<file path="src/rtl/bxu_pkg.sv">
// Shared opcode, flag-encoding and state definitions for the BXU sequential front end.
package bxu_pkg;

  localparam logic [3:0] OPC_NOP   = 4'b0000;
  localparam logic [3:0] OPC_D_MOD = 4'b0010;
  localparam logic [3:0] OPC_D_SET = 4'b1010;
  localparam logic [3:0] OPC_S_MOD = 4'b0110;
  localparam logic [3:0] OPC_S_SET = 4'b1110;
  localparam logic [3:0] OPC_J_MOD = 4'b0001;
  localparam logic [3:0] OPC_J_SET = 4'b1001;
  localparam logic [3:0] OPC_JC_NZ = 4'b0101;
  localparam logic [3:0] OPC_JC_Z  = 4'b1101;
  localparam logic [3:0] OPC_IN    = 4'b1011;
  localparam logic [3:0] OPC_OUT   = 4'b0011;

  localparam logic [1:0] CADDR_NOP = 2'd0;
  localparam logic [1:0] CADDR_INC = 2'd1;
  localparam logic [1:0] CADDR_MOD = 2'd2;
  localparam logic [1:0] CADDR_SET = 2'd3;

  localparam logic [1:0] DADDR_NOP = 2'd0;
  localparam logic [1:0] DADDR_MOD = 2'd1;
  localparam logic [1:0] DADDR_SET = 2'd2;

  localparam logic [1:0] DATA_NOP = 2'd0;
  localparam logic [1:0] DATA_MOD = 2'd1;
  localparam logic [1:0] DATA_SET = 2'd2;
  localparam logic [1:0] DATA_GET = 2'd3;

  typedef enum logic [1:0] {
    ST_IDLE,
    ST_REPEAT,
    ST_IN_WAIT,
    ST_OUT_WAIT
  } state_t;

  typedef struct packed {
    logic nop;
    logic j;
    logic jc;
    logic d;
    logic s;
    logic i;
    logic o;
  } op_cls_t;

  function automatic int arg_width(input int code_bitwidth);
    return code_bitwidth - 4;
  endfunction

endpackage

</file>
<file path="src/rtl/bxu_op_decode.sv">
// Combinational opcode classifier: code[3:0] -> one-hot op class plus mod/set and z/nz selects.
module bxu_op_decode
  import bxu_pkg::*;
(
  input  logic [3:0] opc,
  output op_cls_t    cls,
  output logic       sel_set,
  output logic       sel_z
);

  always_comb begin
    cls     = '0;
    sel_set = opc[3];
    sel_z   = opc[3];
    case (opc[2:0])
      3'b010:  cls.d = 1'b1;
      3'b110:  cls.s = 1'b1;
      3'b001:  cls.j = 1'b1;
      3'b101:  cls.jc = 1'b1;
      3'b011: begin
        if (opc[3]) cls.i = 1'b1;
        else        cls.o = 1'b1;
      end
      // 000 with bit3 set, 100 and 111 are illegal and fold into nop
      default: cls.nop = 1'b1;
    endcase
  end

endmodule

</file>
<file path="src/rtl/bxu_front_seq.sv">
// BXU front end: accepts code words over valid/ack and issues registered one-cycle op flags,
// with repeat-fused d/s ops, a data_wr->condition interlock and req/ack I/O waits.
module bxu_front_seq
  import bxu_pkg::*;
#(
  parameter int DATA_BITWIDTH = 8,
  parameter int CODE_BITWIDTH = 16,
  parameter int REP_BITWIDTH  = 8
) (
  input  logic                                 clk,
  input  logic                                 rst,
  input  logic [CODE_BITWIDTH-1:0]             code,
  input  logic                                 code_valid,
  output logic                                 code_ack,
  input  logic [DATA_BITWIDTH-1:0]             data,
  output logic                                 io_input_req,
  input  logic                                 io_input_ack,
  output logic                                 io_output_req,
  input  logic                                 io_output_ack,
  output logic [1:0]                           flag_op_caddr,
  output logic [1:0]                           flag_op_daddr,
  output logic [1:0]                           flag_op_data,
  output logic                                 flag_op_data_wr,
  output logic [arg_width(CODE_BITWIDTH)-1:0]  op_arg,
  output logic                                 busy
);

  localparam int AW = arg_width(CODE_BITWIDTH);

  op_cls_t                 cls;
  logic                    sel_set, sel_z;
  state_t                  state, state_nxt;
  logic [REP_BITWIDTH-1:0] cnt, cnt_nxt, rep_raw, rep_eff;
  logic                    rep_is_d, rep_is_d_nxt;
  logic [1:0]              caddr_nxt, daddr_nxt, data_nxt;
  logic                    wr_nxt;
  logic [AW-1:0]           arg_nxt;
  logic                    hazard, accept, taken, multi;

  bxu_op_decode u_dec (
    .opc     (code[3:0]),
    .cls     (cls),
    .sel_set (sel_set),
    .sel_z   (sel_z)
  );

  assign rep_raw  = code[4 +: REP_BITWIDTH];
  assign rep_eff  = (rep_raw == '0) ? REP_BITWIDTH'(1) : rep_raw;
  assign multi    = (cls.d | cls.s) & ~sel_set & (rep_eff > REP_BITWIDTH'(1));
  // The cell being written this cycle is not yet visible on data, so jc/o must wait one cycle.
  assign hazard   = flag_op_data_wr & (cls.jc | cls.o);
  assign accept   = (state == ST_IDLE) & code_valid & ~hazard;
  assign code_ack = accept;
  assign taken    = sel_z ? (data == '0) : (data != '0);

  assign busy          = (state != ST_IDLE);
  assign io_input_req  = (state == ST_IN_WAIT);
  assign io_output_req = (state == ST_OUT_WAIT);

  always_comb begin
    state_nxt    = state;
    cnt_nxt      = cnt;
    rep_is_d_nxt = rep_is_d;
    caddr_nxt    = CADDR_NOP;
    daddr_nxt    = DADDR_NOP;
    data_nxt     = DATA_NOP;
    wr_nxt       = 1'b0;
    arg_nxt      = op_arg;
    case (state)
      ST_IDLE: begin
        if (accept) begin
          arg_nxt = code[CODE_BITWIDTH-1:4];
          if (cls.nop | cls.d | cls.s) caddr_nxt = CADDR_INC;
          if (cls.j)  caddr_nxt = sel_set ? CADDR_SET : CADDR_MOD;
          if (cls.jc) caddr_nxt = taken ? CADDR_MOD : CADDR_INC;
          if (cls.d) begin
            data_nxt = sel_set ? DATA_SET : DATA_MOD;
            wr_nxt   = 1'b1;
          end
          if (cls.s) daddr_nxt = sel_set ? DADDR_SET : DADDR_MOD;
          if (multi) begin
            state_nxt    = ST_REPEAT;
            cnt_nxt      = rep_eff;
            rep_is_d_nxt = cls.d;
          end
          if (cls.i) state_nxt = ST_IN_WAIT;
          if (cls.o) state_nxt = ST_OUT_WAIT;
        end
      end
      ST_REPEAT: begin
        if (rep_is_d) begin
          data_nxt = DATA_MOD;
          wr_nxt   = 1'b1;
        end else begin
          daddr_nxt = DADDR_MOD;
        end
        cnt_nxt = cnt - REP_BITWIDTH'(1);
        if (cnt <= REP_BITWIDTH'(2)) state_nxt = ST_IDLE;
      end
      ST_IN_WAIT: begin
        if (io_input_ack) begin
          data_nxt  = DATA_GET;
          wr_nxt    = 1'b1;
          caddr_nxt = CADDR_INC;
          state_nxt = ST_IDLE;
        end
      end
      ST_OUT_WAIT: begin
        if (io_output_ack) begin
          caddr_nxt = CADDR_INC;
          state_nxt = ST_IDLE;
        end
      end
      default: state_nxt = ST_IDLE;
    endcase
  end

  always_ff @(posedge clk or posedge rst) begin
    if (rst) begin
      state           <= ST_IDLE;
      cnt             <= '0;
      rep_is_d        <= 1'b0;
      flag_op_caddr   <= CADDR_NOP;
      flag_op_daddr   <= DADDR_NOP;
      flag_op_data    <= DATA_NOP;
      flag_op_data_wr <= 1'b0;
      op_arg          <= '0;
    end else begin
      state           <= state_nxt;
      cnt             <= cnt_nxt;
      rep_is_d        <= rep_is_d_nxt;
      flag_op_caddr   <= caddr_nxt;
      flag_op_daddr   <= daddr_nxt;
      flag_op_data    <= data_nxt;
      flag_op_data_wr <= wr_nxt;
      op_arg          <= arg_nxt;
    end
  end

endmodule

</file>
<file path="config.mk">
export PLATFORM = ihp-sg13g2
export DESIGN_NAME = bxu_front_seq
export DESIGN_NICKNAME = d
export VERILOG_FILES = /design/src/rtl/bxu_pkg.sv /design/src/rtl/bxu_op_decode.sv /design/src/rtl/bxu_front_seq.sv
export SDC_FILE = /design/constraint.sdc
export NUM_CORES = 1
export LEC_CHECK = 0
export ABC_CLOCK_PERIOD_IN_PS = 1000
export BUFFER_PORTS_ARGS = -buffer_cell sg13g2_buf_2
export CORE_AREA = 22 22 102 105
export CTS_BUF_LIST = sg13g2_buf_4
export DETAILED_ROUTE_END_ITERATION = 10
export DIE_AREA = 0 0 124 127
export PLACE_DENSITY_LB_ADDON = 0.05
export SLEW_MARGIN = 10
export SYNTH_ARGS = -nofsm -noshare
export SYNTH_HDL_FRONTEND = slang
export SYNTH_SLANG_ARGS = --single-unit
</file>
<file path="constraint.sdc">
create_clock -name clk -period 1 [get_ports clk]
set_clock_uncertainty 0.1 [all_clocks]
set_input_delay 0.1 -clock clk [delete_from_list [all_inputs] [get_ports clk]]
set_output_delay 0.1 -clock clk [all_outputs]
set_load 0.05 [all_outputs]
</file>
==> impl_results.md, run 1 <==
* Cell Count, Final, Fillers Out at just under 300
* Yosys top cell area share at 48.65%
* Slew HR at 93.10%
* Failing checks: setup timing
* Max Clk Rate at 962.7 MHz
* Peak VDD IR at 0.01350 V
* Filler cells at between 300 and 400
* Sink Count at 30
* Worst-path fanout max at 4
* Top cells by area, synth: dfrbpq_1 (49%), mux2_1 (7.2%), mux2_2 (4.0%)
* Die width at 124 um
* Die height at 127 um
* Worst Hold Path Cells at 4
* RSZ-0062 raised after global routing: yes
* FF+latch count, synth at 30
* Seq/Total Area, Yosys at just under 50%
* Placed insts at 262
* Most frequent cells in the layout: buf_2 (55), buf_1 (36), dfrbpq_1 (25)
* Core Area at between 6000 and 7000 um^2
* CP max stage cell: dfrbpq_2
* Final WL at 6842 um
* Maxcap violations at 0
* Worst setup SP type: flip-flop
* Total gr overflow at 0
* Fin crit period at between 1000 and 1500 ps
* Placer congestion estimate at 0.5785
* Layout area overhead at 38.56%
* Antenna diodes at 0
* Tapcells at 0
* Final Net Count at 314
* First-pass GRT wire length at around 11000 um
* Crit-path leading delay family: simple AND/OR/NAND/NOR gates
* Power per standard cell area at between 1000 and 1500 nW/um^2
* Vias in the first global route at 1696
* DP Wirelength at 5476 um
* Most used DFF post-synth: dfrbpq_1
* Worst skew pair latency at 220 ps
* Status: finished, violations left
* Number of buffers and inverters on the critical path at 1
* CP Class: reg2reg
* Final max-slew violation count at 0
* Final worst path period share at 103.9%
* Commonest non-fill, non-tap cell in the layout: buf_2
* DR vias at 1596
* Wire length per cell at about 24 um
* Synth cell types at 33
* Largest net degree at the start of global routing at 9
* DRC viols at 0
* Post-route worst setup slack at -38.71 ps
* Slowest stage delay, CP at 190 ps
* Syn nets at 203
* Initial Util at between 40% and 50%
* Critical Path Sink Type: flip-flop
* CP Data Arrival Time at 1040 ps
* Reg area at approximately 1500 um^2
* Crit-path cells: nor2_2 > and2_2 > nand3_1 > buf_2 > o21ai_1 > a21oi_1
* Cell count after synthesis at 174
* Footprint of the multi-input gates at 1390 um^2
* Total CTS buffers at 9
* Initial antenna violation count at 0
* Row count at 21
* CTS tree: done
* Clock Pin Slew Worst Setup and Hold Paths at 40 ps
* Worst slew pin tran at 173.1 ps
* Mean Syn Cell Area at 17.36 um^2
* Reg-to-reg critical path endpoint: cnt[5]
* Hold Startpoint: code[8]
* Syn Std Cell Area at between 3000 and 4000 um^2
* Reg2reg path depth at 6
* Final setup vio count at 19
* CP Data Required Time at 1000 ps
* R2R setup slack at -40 ps
* Max-fanout violation count at 0
* Root Buffer Master: buf_4
* Leak at 161.3 nW
* Final Hold Viols at 0
* Post-place setup slack at -98.18 ps
* GRT Util Overall at roughly 6.3%
* Num ports at 52
* DIE AREA at 15750 um^2
* H-tree levels at 3
* Synth area leader: dfrbpq_1
* Synth warn at 1
* 1st-iter DRT viols at 64
* Tightest Hold Check Type: in2reg
* Port bufs at between 50 and 60
* Setup TNS at -369.6 ps
* Routed Antenna Nets at 0
* Share of layout cells above drive strength 1 at a little over a third
* DRT Pass-1 Iters at 4
* Maximum clock insertion buffer count at 2
* Vias/cell at 5.503
* Reg2reg start: state[0]
* WHS Endpoint: cnt[4]
-- registers in the layout (all words and copies together), names as in the netlist --
register         count
flag_op_daddr        2
state                2
flag_op_data         2
op_arg              12
rep_is_d             1
flag_op_caddr        2
flag_op_data_wr      1
cnt                  8
-- cells in the mapped netlist (2+ instances only) --
master    number
nand3b_1       3
nand2b_1       5
mux2_2         6
mux2_1        12
a22oi_1        4
buf_1          2
or2_1          2
nand2_1       15
nor4_1         4
inv_1         10
nor2_2         3
o21ai_1       10
buf_2          2
a21oi_1        7
and2_1         4
nand3_1       11
nor2_1        12
dfrbpq_1      30
and2_2         2
nor2b_1        9
a221oi_1       4
buf_8          2
nor3_1         5
-- cell type report --
| cell class | instances | area share (%) |
|---|---|---|
| clock buffers | 9 | 3.121 |
| clock inverters | 7 | 0.9103 |
| inverters | 10 | 1.300 |
| multi-input cells | 126 | 33.20 |
| flip-flops and latches | 30 | 35.33 |
| repair buffers | 108 | 26.14 |
-- logic make-up (layout without fill, tap and decap cells) --
group                     Yosys count  count (layout)  share of synthesized area, %
and+or+nand+nor                    80              80                         23.91
AOI/OAI and AO/OA                  27              27                         9.365
muxes                              18              18                         11.17
xor gates and xnor gates            1               1                        0.4805
buffers and inverters              18             134                         6.427
DFF                                30              30                         48.65
-- worst register-to-register path, delay by kind of cell (launching register included) --
family	cells	stage delay, ps
AND/OR/NAND/NOR	3	350
buffers and inverters	1	130
AO/OA/AOI/OAI	2	140
flip-flops	1	190
-- how the worst max path moves through the flow --
stage | start | end | slack (ps) | depth (start not counted)
floorplan | state[1] | op_arg[0] | -80 | 6
global placement | code[8] | cnt[4] | -60 | 7
detailed placement | code[0] | cnt[3] | -100 | 6
CTS | state[1] | code_ack | -50 | 5
global route | state[0] | code_ack | -80 | 5
finish | state[0] | cnt[5] | -40 | 6
-- report_power, final --
part	internal [mW]	switching [mW]
Sequential	2.29	0.197
Clock	0.350	0.306
Combinational	0.971	1.23
Total	3.61	1.73
-- repair_timing --
item,CTS,global route
hold endpoints to repair,7,0
setup buffers,3,4
pin swaps,3,5
gates resized for setup,19,12
endpoints found under the setup margin,10,27
hold buffers,6,0
-- metrics by stage --
step / instance area (um^2) / util, % / power, mW / hold WS [ps]
after floorplan: 3028 / - / 3.848 / 89.26
after global placement: 3696 / 58.43 / 4.390 / 192.5
after detailed placement: 3696 / 58.43 / 4.444 / 198.9
after CTS: 4086 / 64.60 / 5.263 / 28.94
after global routing: 4186 / 66.18 / 5.615 / 22.85
final: 4186 / 66.18 / 5.345 / 30.93
-- routing by layer --
metal,vias up,routed length [um],track usage (%)
Metal5,-,0,0
Metal3,36,3050,10.00
Metal4,0,113,0
Metal1,852,-,-
Metal2,708,3678,15.98
Note: power is estimated with default switching activity, not from simulation.
==> run 2: changes to the inputs <==
Settings changed: GPL_TIMING_DRIVEN set to 0.
==> run 2 against run 1 <==
Compared with the run above: the flow still finishes with violations (setup timing); sequential cell count is the same; critical endpoint is now op_arg[4]; cell count shrank 0.34%; sequential power is essentially flat; sequential share of layout area shrank 2.4 points; total power grew 4.6%; clock power grew 2%; highest routed layer unchanged.
==> impl_results.md, run 2 (same netlist as run 1, synthesis figures left out) <==
* Antenna diodes at 0
* Row count at 21
* Die width at around 120 um
* Clock share of power at 11.9%
* Commonest non-fill, non-tap cell in the layout: buf_2
* CP Data Required Time at 1000 ps
* Cell internal pwr at 3.773 mW
* Final Net Count at 313
* Peak VDD IR at 0.01437 V
* Leak at 157.1 nW
* Vias/cell at roughly 5.6
* CP max stage cell: dfrbpq_2
* DRT Pass-1 Iters at 4
* Final hold slack at between 1.5 and 2 ps
* RSZ-0062 raised after global routing: yes
* NetSw at 1.816 mW
* Sink Count at 30
* Status: finished, violations left
* Num ports at 52
* Power per standard cell area at 1243 nW/um^2
* Critical Path Sink Type: flip-flop
* Final Hold Viols at 0
* Vias in the first global route at approximately 1.7k
* Final setup vio count at 23
* Die height at approximately 130 um
* Clock Pin Slew Worst Setup and Hold Paths at about 40 ps
* Total gr overflow at 0
* DP Wirelength at a little over 5000 um
* Slowest stage delay, CP at 190 ps
* Worst skew pair latency at 230 ps
* Tightest Hold Check Type: in2reg
* Wire length per cell at about 26 um
* R2R setup slack at -90 ps
* Final max-slew violation count at 0
* Total CTS buffers at 9
* Slew HR at 89.77%
* H-tree levels at 3
* Final worst path period share at 109.2%
* Hold Startpoint: code[10]
* Maximum clock insertion buffer count at 2
* Layout area overhead at 48.83%
* Share of layout cells above drive strength 1 at between 30% and 40%
* Largest register FFs at 12
* Worst-path fanout max at 4
* Filler cells at between 200 and 300
* Largest Register: op_arg
* Initial antenna violation count at 0
* Post-route worst setup slack at -92.40 ps
* CP Class: reg2reg
* Largest net degree at the start of global routing at 9
* Routed Antenna Nets at 0
* Max Clk Rate at ~920 MHz
* Most frequent cells in the layout: buf_2 (53), dfrbpq_1 (25), buf_1 (21)
* DR vias at 1619
* Fin crit period at 1092 ps
* Logic gate share of total power at 43.5%
* Total design power at 5.589 mW
* Port bufs at 50
* Failing checks: setup timing
* Placer congestion estimate at just under 0.6
* Maxcap violations at 0
* CTS tree: done
* Tapcells at 0
* Reg2reg start: state[0]
* DIE AREA at approximately 16000 um^2
* Worst setup SP type: flip-flop
* Switching Share at 32.49%
* Crit-path cells: nor2_2 > nand2_2 > a21oi_2 > buf_8 > buf_16 > buf_2 > mux2_1
* Biggest registers after layout: op_arg: 12 flops, cnt: 8 flops
* GRT Util Overall at 6.836%
* CP Data Arrival Time at 1100 ps
* Core Area at ~6300 um^2
* DRC viols at 0
* Sequential power share at 44.6%
* 1st-iter DRT viols at 76
* Root Buffer Master: buf_4
* Final WL at 7463 um
* First-pass GRT wire length at 11690 um
* Worst slew pin tran at 256.6 ps
* Max-fanout violation count at 0
* Cell Count, Final, Fillers Out at between 200 and 300
* Initial Util at 47.76%
* Placed insts at 236
* Critical path launch point: state[0]
-- run 2: cell count changes in the layout (fill, tap and decap cells not counted), moves of 2 or more --
cell | before | now
buf_8 | 5 | 7
buf_1 | 36 | 21
buf_2 | 55 | 53
dlygate4sd3_1 | 6 | 16
buf_16 | 1 | 6
-- run 2: metal layers --
layer / vias to the layer above / wire length (um) / GRT usage (%)
Metal3: 39 / 3340 / 10.70
Metal4: 0 / 253 / 0
Metal5: - / 0 / 0
Metal2: 730 / 3869 / 17.60
Metal1: 850 / - / -
-- run 2: final timing paths --
kind,to,depth (start not counted)
worst max-delay path,op_arg[4],7
worst min-delay path,cnt[6],3
worst max register to register,op_arg[4],7
worst min register to register,op_arg[3],1
max in group asynchronous,op_arg[3],4
min in group asynchronous,flag_op_daddr[1],2
-- run 2: power by group through the flow --
stage	clock, mW	sequential (mW)	combinational [mW]
floorplan	0	2.93	0.919
global placement	0	2.47	1.86
detailed placement	0	2.47	1.93
CTS	0.669	2.49	2.37
global route	0.728	2.53	2.57
finish	0.668	2.49	2.43
-- run 2: area by class of cell --
class                   instances  area [um^2]  share of cell area, %
flip-flops and latches         30         1479                  32.89
plain buffers                   6        152.4                  3.390
clock buffers                   9        130.6                  2.906
clock inverters                 7        38.10                 0.8475
repair buffers                101         1237                  27.52
multi-input cells             126         1404                  31.23
inverters                      10        54.43                  1.211
-- run 2: critical path: cells and delay by family (launching register included) --
kind / cells / cell delay (ps)
flip-flops: 1 / 190
buffers and inverters: 3 / 280
AND/OR/NAND/NOR: 2 / 130
AO/OA/AOI/OAI: 1 / 100
multiplexers: 1 / 170
-- run 2: stage by stage --
stage / instance area, um^2 / setup slack, ps / utilization, % / TNS [ps]
floorplan: 3028 / -78.15 / - / -618.0
global placement: 3482 / -191.8 / 55.05 / -8332
detailed placement: 3569 / -528.4 / 56.43 / -8623
CTS: 4453 / -118.6 / 70.40 / -1556
global route: 4496 / -154.4 / 71.08 / -2771
finish: 4496 / -92.40 / 71.08 / -1123
-- run 2: what timing repair did --
item	in CTS	in global routing
hold buffers	16	0
pin swaps	19	5
setup buffers	19	6
endpoints found under the hold margin	20	0
resized for setup	42	9
setup endpoints to repair	31	31
